<file path="src/rtl/fp_add_seq.sv">
// Multi-cycle parametrised floating-point adder/subtractor: RNE rounding, {NV,OF,UF,NX} flags.
// Define DENORM_EN for gradual underflow; otherwise denormal inputs/outputs flush to signed zero.
module fp_add_seq #(
    parameter int EXPBITS  = 8,
    parameter int FRACBITS = 23
) (
    input  logic                      clk,
    input  logic                      rst_n,
    input  logic                      in_valid,
    output logic                      in_ready,
    input  logic [EXPBITS+FRACBITS:0] a,
    input  logic [EXPBITS+FRACBITS:0] b,
    input  logic                      sub,
    output logic                      out_valid,
    input  logic                      out_ready,
    output logic [EXPBITS+FRACBITS:0] result,
    output logic [3:0]                flags
);

    localparam int W   = 1 + EXPBITS + FRACBITS;
    localparam int MW  = FRACBITS + 4;
    localparam int LZW = $clog2(FRACBITS + 5);
    localparam int EW  = ((EXPBITS > LZW) ? EXPBITS : LZW) + 2;
    localparam logic signed [EW-1:0] ONE  = EW'(1);
    localparam logic signed [EW-1:0] EMAX = EW'((1 << EXPBITS) - 1);
    localparam logic [W-1:0] QNAN = {1'b0, {EXPBITS{1'b1}}, 1'b1, {(FRACBITS-1){1'b0}}};

    typedef enum logic [2:0] {IDLE, ALIGN, ADD, NORM, ROUND, DONE} state_t;

    state_t state, state_nx;

    logic [1:0] rst_sync;
    logic       rst_i;

    logic [W-1:0]          a_q, b_q, res_q;
    logic [3:0]            flags_q;
    logic                  sign_q, eff_sub_q, special_q, zero_q, tiny_q;
    logic signed [EW-1:0]  exp_q;
    logic [MW-1:0]         mx_q, my_q, m_q;
    logic [MW:0]           sum_q;

    logic                  sa, sb, a_den, b_den, a_nan, b_nan, a_inf, b_inf, a_snan, b_snan;
    logic [EXPBITS-1:0]    ea, eb;
    logic [FRACBITS-1:0]   fa, fb;
    logic signed [EW-1:0]  ea_e, eb_e, ex, ey;
    logic [MW-1:0]         ma, mb, mx, my, mask, my_al;
    logic [EW-1:0]         diff_u;
    logic                  a_ge, sp_hit, sp_nv;
    logic [W-1:0]          sp_res;

    logic [MW:0]           sum_n;
    logic signed [EW-1:0]  lz, sh, exp_n, exp_r;
    logic [MW-1:0]         m_n;
    logic                  tiny_n, up, nx, uf, hid;
    logic [FRACBITS+1:0]   rm;
    logic [FRACBITS-1:0]   frac_r;
    logic [W-1:0]          rnd_res;
    logic [3:0]            rnd_flags;

    function automatic logic signed [EW-1:0] lzc(input logic [MW-1:0] v);
        logic signed [EW-1:0] n;
        n = EW'(MW);
        for (int unsigned i = 0; i < MW; i++)
            if (v[i]) n = EW'(MW - 1 - i);
        return n;
    endfunction

    // Reset asserts asynchronously but releases on a clock edge.
    always_ff @(posedge clk or negedge rst_n) begin
        if (!rst_n) rst_sync <= '0;
        else        rst_sync <= {rst_sync[0], 1'b1};
    end
    assign rst_i = rst_sync[1];

    always_ff @(posedge clk or negedge rst_i) begin
        if (!rst_i) state <= IDLE;
        else        state <= state_nx;
    end

    always_comb begin
        state_nx  = state;
        in_ready  = 1'b0;
        out_valid = 1'b0;
        case (state)
            IDLE: begin
                in_ready = 1'b1;
                if (in_valid) state_nx = ALIGN;
            end
            ALIGN:   state_nx = ADD;
            ADD:     state_nx = NORM;
            NORM:    state_nx = ROUND;
            ROUND:   state_nx = DONE;
            DONE: begin
                out_valid = 1'b1;
                if (out_ready) state_nx = IDLE;
            end
            default: state_nx = IDLE;
        endcase
    end

    assign sa     = a_q[W-1];
    assign sb     = b_q[W-1];
    assign ea     = a_q[W-2:FRACBITS];
    assign eb     = b_q[W-2:FRACBITS];
    assign fa     = a_q[FRACBITS-1:0];
    assign fb     = b_q[FRACBITS-1:0];
    assign a_den  = ~|ea;
    assign b_den  = ~|eb;
    assign a_nan  = (&ea) & (|fa);
    assign b_nan  = (&eb) & (|fb);
    assign a_inf  = (&ea) & ~(|fa);
    assign b_inf  = (&eb) & ~(|fb);
    assign a_snan = a_nan & ~fa[FRACBITS-1];
    assign b_snan = b_nan & ~fb[FRACBITS-1];
    assign ea_e   = a_den ? ONE : EW'(ea);
    assign eb_e   = b_den ? ONE : EW'(eb);
`ifdef DENORM_EN
    assign ma = {~a_den, fa, 3'b000};
    assign mb = {~b_den, fb, 3'b000};
`else
    assign ma = a_den ? '0 : {1'b1, fa, 3'b000};
    assign mb = b_den ? '0 : {1'b1, fb, 3'b000};
`endif

    always_comb begin
        a_ge   = (ea_e > eb_e) || ((ea_e == eb_e) && (ma >= mb));
        ex     = a_ge ? ea_e : eb_e;
        ey     = a_ge ? eb_e : ea_e;
        mx     = a_ge ? ma : mb;
        my     = a_ge ? mb : ma;
        diff_u = ex - ey;
        mask   = ~({MW{1'b1}} << diff_u);
        if (diff_u >= EW'(FRACBITS + 3))
            my_al = {{(MW-1){1'b0}}, |my};
        else
            my_al = (my >> diff_u) | {{(MW-1){1'b0}}, |(my & mask)};
        sp_hit = 1'b1;
        sp_nv  = 1'b0;
        sp_res = QNAN;
        if (a_nan || b_nan)               sp_nv  = a_snan | b_snan;
        else if (a_inf && b_inf && sa != sb) sp_nv = 1'b1;
        else if (a_inf)                   sp_res = a_q;
        else if (b_inf)                   sp_res = b_q;
        else                              sp_hit = 1'b0;
    end

    // Operands are ordered by magnitude, so the subtraction never goes negative.
    assign sum_n = eff_sub_q ? ({1'b0, mx_q} - {1'b0, my_q}) : ({1'b0, mx_q} + {1'b0, my_q});

    always_comb begin
        lz     = lzc(sum_q[MW-1:0]);
        sh     = lz;
        tiny_n = 1'b0;
        if (sum_q[MW]) begin
            m_n   = {sum_q[MW:2], |sum_q[1:0]};
            exp_n = exp_q + ONE;
        end else begin
`ifdef DENORM_EN
            if (lz >= exp_q) sh = exp_q - ONE;
`else
            tiny_n = (exp_q <= lz);
`endif
            m_n   = sum_q[MW-1:0] << sh;
            exp_n = exp_q - sh;
        end
    end

    always_comb begin
        up     = m_q[2] & (m_q[1] | m_q[0] | m_q[3]);
        nx     = |m_q[2:0];
        rm     = {1'b0, m_q[MW-1:3]} + {{(FRACBITS+1){1'b0}}, up};
        exp_r  = rm[FRACBITS+1] ? exp_q + ONE : exp_q;
        frac_r = rm[FRACBITS+1] ? rm[FRACBITS:1] : rm[FRACBITS-1:0];
        hid    = rm[FRACBITS+1] | rm[FRACBITS];
`ifdef DENORM_EN
        uf = nx & ~m_q[MW-1];
`else
        uf = 1'b0;
`endif
        rnd_res   = {sign_q, (hid ? exp_r[EXPBITS-1:0] : {EXPBITS{1'b0}}), frac_r};
        rnd_flags = {2'b00, uf, nx};
        if (zero_q) begin
            rnd_res   = {sign_q, {(W-1){1'b0}}};
            rnd_flags = 4'b0000;
        end else if (tiny_q) begin
            rnd_res   = {sign_q, {(W-1){1'b0}}};
            rnd_flags = 4'b0011;
        end else if (exp_r >= EMAX) begin
            rnd_res   = {sign_q, {EXPBITS{1'b1}}, {FRACBITS{1'b0}}};
            rnd_flags = 4'b0101;
        end
    end

    always_ff @(posedge clk or negedge rst_i) begin
        if (!rst_i) begin
            a_q       <= '0;
            b_q       <= '0;
            res_q     <= '0;
            flags_q   <= '0;
            sign_q    <= 1'b0;
            eff_sub_q <= 1'b0;
            special_q <= 1'b0;
            zero_q    <= 1'b0;
            tiny_q    <= 1'b0;
            exp_q     <= '0;
            mx_q      <= '0;
            my_q      <= '0;
            m_q       <= '0;
            sum_q     <= '0;
        end else begin
            case (state)
                IDLE: if (in_valid) begin
                    a_q <= a;
                    b_q <= b ^ {sub, {(W-1){1'b0}}};
                end
                ALIGN: begin
                    sign_q    <= a_ge ? sa : sb;
                    eff_sub_q <= sa ^ sb;
                    exp_q     <= ex;
                    mx_q      <= mx;
                    my_q      <= my_al;
                    special_q <= sp_hit;
                    if (sp_hit) begin
                        res_q   <= sp_res;
                        flags_q <= {sp_nv, 3'b000};
                    end
                end
                ADD: begin
                    sum_q  <= sum_n;
                    zero_q <= (sum_n == '0);
                    if (sum_n == '0 && eff_sub_q) sign_q <= 1'b0;
                end
                NORM: begin
                    m_q    <= m_n;
                    exp_q  <= exp_n;
                    tiny_q <= tiny_n;
                end
                ROUND: if (!special_q) begin
                    res_q   <= rnd_res;
                    flags_q <= rnd_flags;
                end
                default: ;
            endcase
        end
    end

    assign result = res_q;
    assign flags  = flags_q;

endmodule

</file>
<file path="config.mk">
export PLATFORM = ihp-sg13g2
export DESIGN_NAME = fp_add_seq
export DESIGN_NICKNAME = d
export VERILOG_FILES = /design/src/rtl/fp_add_seq.sv
export SDC_FILE = /design/constraint.sdc
export NUM_CORES = 1
export LEC_CHECK = 0
export ABC_AREA = 1
export ABC_CLOCK_PERIOD_IN_PS = 5300
export BUFFER_PORTS_ARGS = -buffer_cell sg13g2_buf_4
export CAP_MARGIN = 20
export CORE_MARGIN = 20
export CORE_UTILIZATION = 41
export DETAILED_ROUTE_END_ITERATION = 10
export SKIP_CTS_REPAIR_TIMING = 1
export SLEW_MARGIN = 20
export SYNTH_ARGS = -nofsm -noshare
export SYNTH_HDL_FRONTEND = slang
export SYNTH_SLANG_ARGS = --single-unit
</file>
<file path="constraint.sdc">
create_clock -name clk -period 5.3 [get_ports clk]
set_input_delay 0.53 -clock clk [delete_from_list [all_inputs] [get_ports clk]]
set_output_delay 0.53 -clock clk [all_outputs]
set_load 0.01 [all_outputs]
</file>
After elaboration in Yosys (flattened, before gate mapping) --
Cells that the tools add are included.
Cells by class: shift operators 3, order comparisons 5, equality and inequality tests 12, multiply operators 0, add/subtract/negate cells 6, reduce and logical (&&, ||, !) cells 25, bitwise operators 20, muxes and demuxes 74, divide/modulo/power cells 0
Operators with widths (count):
- 10-bit two-way mux | 28
- 32-bit two-way mux | 6
- 27-bit two-way mux | 6
- 31-bit two-way mux | 3
- 32-bit case mux with 2 select lines | 1
- 27-bit OR reduction | 2
- 23-bit OR reduction | 2
- 8-bit two-way mux | 5
- 32-bit XOR | 1
- 27-bit by 27-bit adder with 28-bit output | 1
- 28-bit zero test | 1
- 28-bit two-way mux | 1
- 27-bit by 27-bit subtractor with 28-bit output | 1
- 27-bit AND | 1
- 27-bit greater-or-equal comparator | 1
- 27-bit NOT | 1
- 27-bit by 1-bit OR with 27-bit output | 1
- 27-bit by 10-bit << shifter with 27-bit output | 1
- 27-bit by 10-bit << shifter with 27-bit output, first input constant | 1
- 27-bit by 10-bit right shift with 27-bit output | 1
- 24-bit by 1-bit adder with 25-bit output | 1
- 23-bit two-way mux | 1
- 10-bit case mux with 2 select lines | 1
- 3-bit case mux with 6 select lines | 1
- other kinds (32) | 76
Word-level totals: input bits 69, output and inout bits 38, bits in registers 229, bits in latches 0, bits in read-only memories 0, logic and storage cells 161, RAM bits 0, memories 0

Logic depth before layout (Yosys ltp) --
depth after elaboration 30, gate-level depth with buffers 49

Least setup slack after synthesis --
No wires, ideal clock.
path kind register -> register, start point register m_q[2], end point register res_q[3] (netlist: result[3]), path slack 2.194 ns, period minus slack after synthesis 3.106 ns, arrival time 2.977 ns, stages on the path, launching flop included 50, required time 5.172 ns, library setup time 0.128 ns, cells stage by stage dfrbpq_1 -> nand2_2 -> nor2_2 -> nand3_1 -> nor2_2 -> inv_2 -> nor2_2 -> inv_2 -> nor2_2 -> inv_2 -> nor2_2 -> inv_2 -> nor2_2 -> inv_4 -> nor2_2 -> inv_2 -> nor2_2 -> inv_4 -> [14 not listed] -> nor2_2 -> inv_4 -> nor2_2 -> nand2_2 -> nor2_2 -> nand3_1 -> buf_4 -> buf_16 -> o21ai_1 -> nor4_1 -> nand2_2 -> nand2_2 -> nand2_2 -> and3_2 -> buf_8 -> buf_16 -> nand3_1 -> o21ai_1
Between the ends: cells in the longest elaborated chain, start to end 9, elaborated cells on any way between the ends 10, classes of those cells 1 x add/sub; 1 x order compare; 7 x mux; 1 x bitwise
RTL lines:
- from (decl) | RTL line 39 | logic [MW-1:0] mx_q, my_q, m_q;
- from (signal assigned) | RTL line 234 | m_q <= m_n;
- 1-bit AND (*) | RTL line 169 | up = m_q[2] & (m_q[1] | m_q[0] | m_q[3]);
- 24-bit by 1-bit adder with 25-bit output (*) | RTL line 171 | rm = {1'b0, m_q[MW-1:3]} + {{(FRACBITS+1){1'b0}}, up};
- 10-bit two-way mux | RTL line 172 | exp_r = rm[FRACBITS+1] ? exp_q + ONE : exp_q;
- 10-bit by 9-bit greater-or-equal comparator with 1-bit output | RTL line 188 | end else if (exp_r >= EMAX) begin
- 31-bit two-way mux (*) | RTL line 188
- 31-bit two-way mux (*) | RTL line 185 | end else if (tiny_q) begin
- 31-bit two-way mux (*) | RTL line 182 | if (zero_q) begin
- 32-bit two-way mux (*) | RTL line 238 | ROUND: if (!special_q) begin
- 32-bit case mux with 2 select lines (*) | RTL line 211 | case (state)
- to (signal assigned) | RTL line 224 | res_q <= sp_res;
- to (signal assigned) | RTL line 239 | res_q <= rnd_res;
- to (decl) | RTL line 35 | logic [W-1:0] a_q, b_q, res_q;
Every way passes the cells marked *; elsewhere a longest branch is shown, timed or not. The select of a mux whose other input is x is not followed. A chain may end at the register's enable or synchronous reset.

Final worst setup path --
start point register a_q[24], end point register my_q[0]
Between the ends: cells in the longest elaborated chain, start to end 13, elaborated cells on any way between the ends 21, classes of those cells 1 x add/sub; 3 x order compare; 1 x eq/ne; 2 x shift; 6 x mux; 3 x bitwise; 5 x reduce/logical
RTL lines:
- from (decl) | RTL line 35
- from (signal assigned) | RTL line 196 | a_q <= '0;
- from (signal assigned) | RTL line 213 | a_q <= a;
- 8-bit OR reduction | RTL line 107 | assign a_den = ~|ea;
- 27-bit two-way mux / 8-bit two-way mux (equally long branches) | RTL line 121, 115
- 27-bit greater-or-equal comparator / 8-bit == test (equally long branches) | RTL line 126 | a_ge = (ea_e > eb_e) || ((ea_e == eb_e) && (ma >= mb));
- 1-bit logical AND | RTL line 126
- 1-bit logical OR | RTL line 126
- 8-bit two-way mux, on equally long branches | RTL line 127, 128
- 8-bit by 8-bit subtractor with 9-bit output | RTL line 131 | diff_u = ex - ey;
- 27-bit by 10-bit << shifter with 27-bit output | RTL line 132 | mask = ~({MW{1'b1}} << diff_u);
- 27-bit NOT | RTL line 132
- 27-bit AND | RTL line 136 | my_al = (my >> diff_u) | {{(MW-1){1'b0}}, |(my & mask)};
- 27-bit OR reduction | RTL line 136
- 27-bit by 1-bit OR with 27-bit output | RTL line 136
- 27-bit two-way mux (*) | RTL line 133 | if (diff_u >= EW'(FRACBITS + 3))
- to (signal assigned) | RTL line 221 | my_q <= my_al;
- to (decl) | RTL line 39
Every way passes the cells marked *; elsewhere a longest branch is shown, timed or not.

==> parameters.txt <==
Parameter                              Value

Status
  Outcome ... finished clean

CTS
  TritonCTS buffer count ... 38
  TritonCTS clock tree ... built
  Buffer depth of the longest clock path ... 3
  Clock slew seen by the registers of the worst setup and hold paths ... 30 ps
  Number of levels in the clock H-tree ... 3
  Root buffer cell ... sg13g2_buf_8
  Clock insertion delay at the later pin of the skew report ... about 300 ps
  Clk sinks ... 226

Hold path
  Hold Crit Depth ... 0
  End point of the worst hold path ... rst_sync[1]$_DFF_PN0_
  Hold Crit Start ... rst_sync[0]$_DFF_PN0_
  Classification of the worst-slack hold path ... register to register

Setup path
  Setup crit end kind ... register
  Critical-path maximum fanout ... 8
  Worst R2R Setup Slack ... 850 ps
  Worst stage delay on the critical path ... 470 ps
  Critical-path top delay cell ... sg13g2_nor2_1
  Depth of the most critical reg-to-reg path ... 31
  Start-to-end type of the worst setup path ... register to register
  Start point of the critical path ... a_q[24]$_DFFE_PN0P_
  Endpoint of the most critical register-to-register path ... my_q[0]$_DFFE_PN0P_
  Critical Path Source Type ... register
  CP most frequent cell ... sg13g2_nand2_1
  Endpoint arrival time on the critical path ... 4630 ps
  Reg-to-reg startpoint ... a_q[24]$_DFFE_PN0P_
  Critical path data required time ... ~5500 ps

Timing
  Post-layout worst setup margin ... about 850 ps
  Total negative slack ... 0 ps
  Worst slew margin relative to its limit ... between 70 and 80%
  Worst-case clock skew ... 8.82 ps
  Final-layout worst hold slack ... 191 ps
  Hold violation total from the final report ... 0
  Pins over their fanout limit ... 0
  Minimum period implied by the final worst setup slack ... 4450 ps
  Max frequency ... 225 MHz
  Tcrit/Tclk final ... 83.9%
  Pins over their slew limit ... 0
  Final-report setup violation count ... 0
  Unrepaired setup endpoints after global routing ... false
  Transition at the pin with the smallest max-transition slack ... between 500 and 600 ps

Logic synthesis
  Post-Synthesis Cells ... between 2000 and 3000
  Total number of yosys warnings ... 1
  Number of synthesized register bits ... 226
  Average size of a mapped cell ... 12.1 sq um
  Simple-Gate Fraction of Synth Area ... a little under 30%
  Sequential element share of the synthesized area ... a little over a third
  Biggest area consumer among synthesized cells ... sg13g2_dfrbpq_1
  Most used flip-flop cell after synthesis ... sg13g2_dfrbpq_1
  Synthesized net count ... 2573
  Post-synthesis instance area ... 30400 sq um
  Main combinational cell family by area after synthesis ... simple AND/OR/NAND/NOR gates
  Fraction of synthesized area in multiplexers ... 1.37%
  Area contributors post-synth ... sg13g2_dfrbpq_1, sg13g2_nand2_1, sg13g2_o21ai_1
  Area fraction in compound gates after synthesis ... a little under a fifth
  Area share of the leading cell type in the synthesized netlist ... 36.4%
  Area share of xor/xnor cells in the synthesized design ... around 3.2%
  Count of different cell masters after synthesis ... 39

GRT
  Wire length of the first global-routing pass ... 106000 microns
  Total congestion overflow ... 0
  Number of antenna violations at the first check in global routing ... 0
  Pin count of the biggest net entering global routing ... 9
  Global-route total usage across every layer ... 8.97%
  Number of global-route vias before repair ... 16400

Final layout
  Antenna Cells ... 0
  Area growth, synth to finish ... 9.79%
  Share of final-layout standard cells stronger than drive strength 1 ... between 8 and 9%
  Nets@finish ... 2738

Place
  Final Wtd Congestion ... 0.523
  Setup Slack @ Placement ... about 1000 ps
  IO buf count ... ~110
  Sum of net half-perimeters after detailed placement ... 56200 microns

Floorplan
  Number of tap cells added at floorplan ... 0
  Horiz. Die Dim ... 312 microns
  I/O Pins ... roughly 110
  Row count ... 71
  Floorplan die height ... 312 microns
  Initial standard-cell utilization of the core ... between 40% and 50%
  Area of the die ... 97600 sq um
  Std-Cell Core Area ... 73000 sq um

Detailed routing
  DRC violation count after routing ... 0
  Drt total wl ... 67900 microns
  Wire length per cell ... roughly 25 microns
  Detailed Route Iter0 Violations ... 930
  DRT Pass-1 Iters ... 7
  Number of vias per cell ... 6.24
  Total via count in the routed design ... about 17000
  Post-DRT Antenna Nets ... 0

Job
  Reported max-cap violation count ... 0
[stage by stage]
step / area (sq um) / std cells / util, %
3_5_place_dp: 31700 / 2629 / 43.4
3_3_place_gp: 31700 / 2629 / 43.4
4_1_cts: 33400 / 2671 / 45.7
2_1_floorplan: 30400 / 2504 / -
5_1_grt: 33400 / 2671 / 45.7
6_report: 33400 / 2671 / 45.7
[state kept, by name, summed over array words and instances, names as in the netlist, 2 cells and up]
register and flops:
a_q 32, b_q 32, result 32, sum_q 28, m_q 27, my_q 27, mx_q 24, exp_q 10
flags 4, state 3, rst_sync 2
[Yosys cell counts, drive strengths merged (27+ instances only)]
| cell | instances |
|---|---|
| o21ai | 297 |
| dfrbpq | 226 |
| a21oi | 241 |
| xnor2 | 58 |
| nand3 | 112 |
| buf | 168 |
| nand2b | 47 |
| nor3 | 31 |
| nand2 | 468 |
| nor2b | 27 |
| a22oi | 54 |
| nor2 | 341 |
| inv | 319 |
[critical path: cells and delay by family (launching register included)]
family | cells | cell delay [ps]
simple gates | 22 | 2450
buf+inv | 5 | 970
compound gates | 3 | 360
xor+xnor | 1 | 310
flops | 1 | 210
[cell type report]
cell class / instances / area [sq um]
repair buffers: 293 / 2900
flip-flops and latches: 226 / 11100
multi-input cells: 1790 / 15900
inverters: 319 / 1810
fillers: 4574 / 39600
clock buffers: 42 / 1710
tie cells: 1 / 7.26
[kinds of logic after synthesis]
| family | after synthesis |
|---|---|
| compound gates | 610 |
| flops | 226 |
| buf+inv | 487 |
| xor+xnor | 68 |
| simple gates | 1089 |
| other cells | 1 |
| mux | 23 |
[how the worst max path moves through the flow]
stage | slack (ps) | cells past startpoint | end
3_5_place_dp | 1000 | 31 | my_q[0]$_DFFE_PN0P_
5_1_grt | 530 | 31 | my_q[0]$_DFFE_PN0P_
3_3_place_gp | 980 | 31 | my_q[0]$_DFFE_PN0P_
4_1_cts | 970 | 31 | my_q[0]$_DFFE_PN0P_
2_1_floorplan | 1160 | 0 | a_q[0]$_DFFE_PN0P_
6_report | 850 | 31 | my_q[0]$_DFFE_PN0P_
[cells in the final DEF (no fill, tap or decap), types with 25 or more instances in the layout]
master / count
sg13g2_buf_16: 33
sg13g2_nand2b_1: 46
sg13g2_xnor2_1: 58
sg13g2_a21oi_1: 237
sg13g2_nor2_2: 28
sg13g2_a22oi_1: 54
sg13g2_nand2_2: 25
sg13g2_inv_1: 291
sg13g2_nor2b_1: 27
sg13g2_o21ai_1: 297
sg13g2_dfrbpq_1: 226
sg13g2_buf_1: 186
sg13g2_buf_4: 106
sg13g2_nand3_1: 112
sg13g2_nor3_1: 30
sg13g2_nand2_1: 443
sg13g2_nor2_1: 313
[metal layers]
metal | vias up | routed length (microns) | track usage (%)
Metal4 | 4 | 3330 | 0.270
Metal1 | 8581 | - | -
Metal3 | 477 | 29300 | 14.0
Metal5 | - | 13 | 0
Metal2 | 7607 | 35300 | 22.5
Power is left out: the tool's default activity adds up to more than one toggle a clock period on the data nets, which glitch-free logic cannot reach.
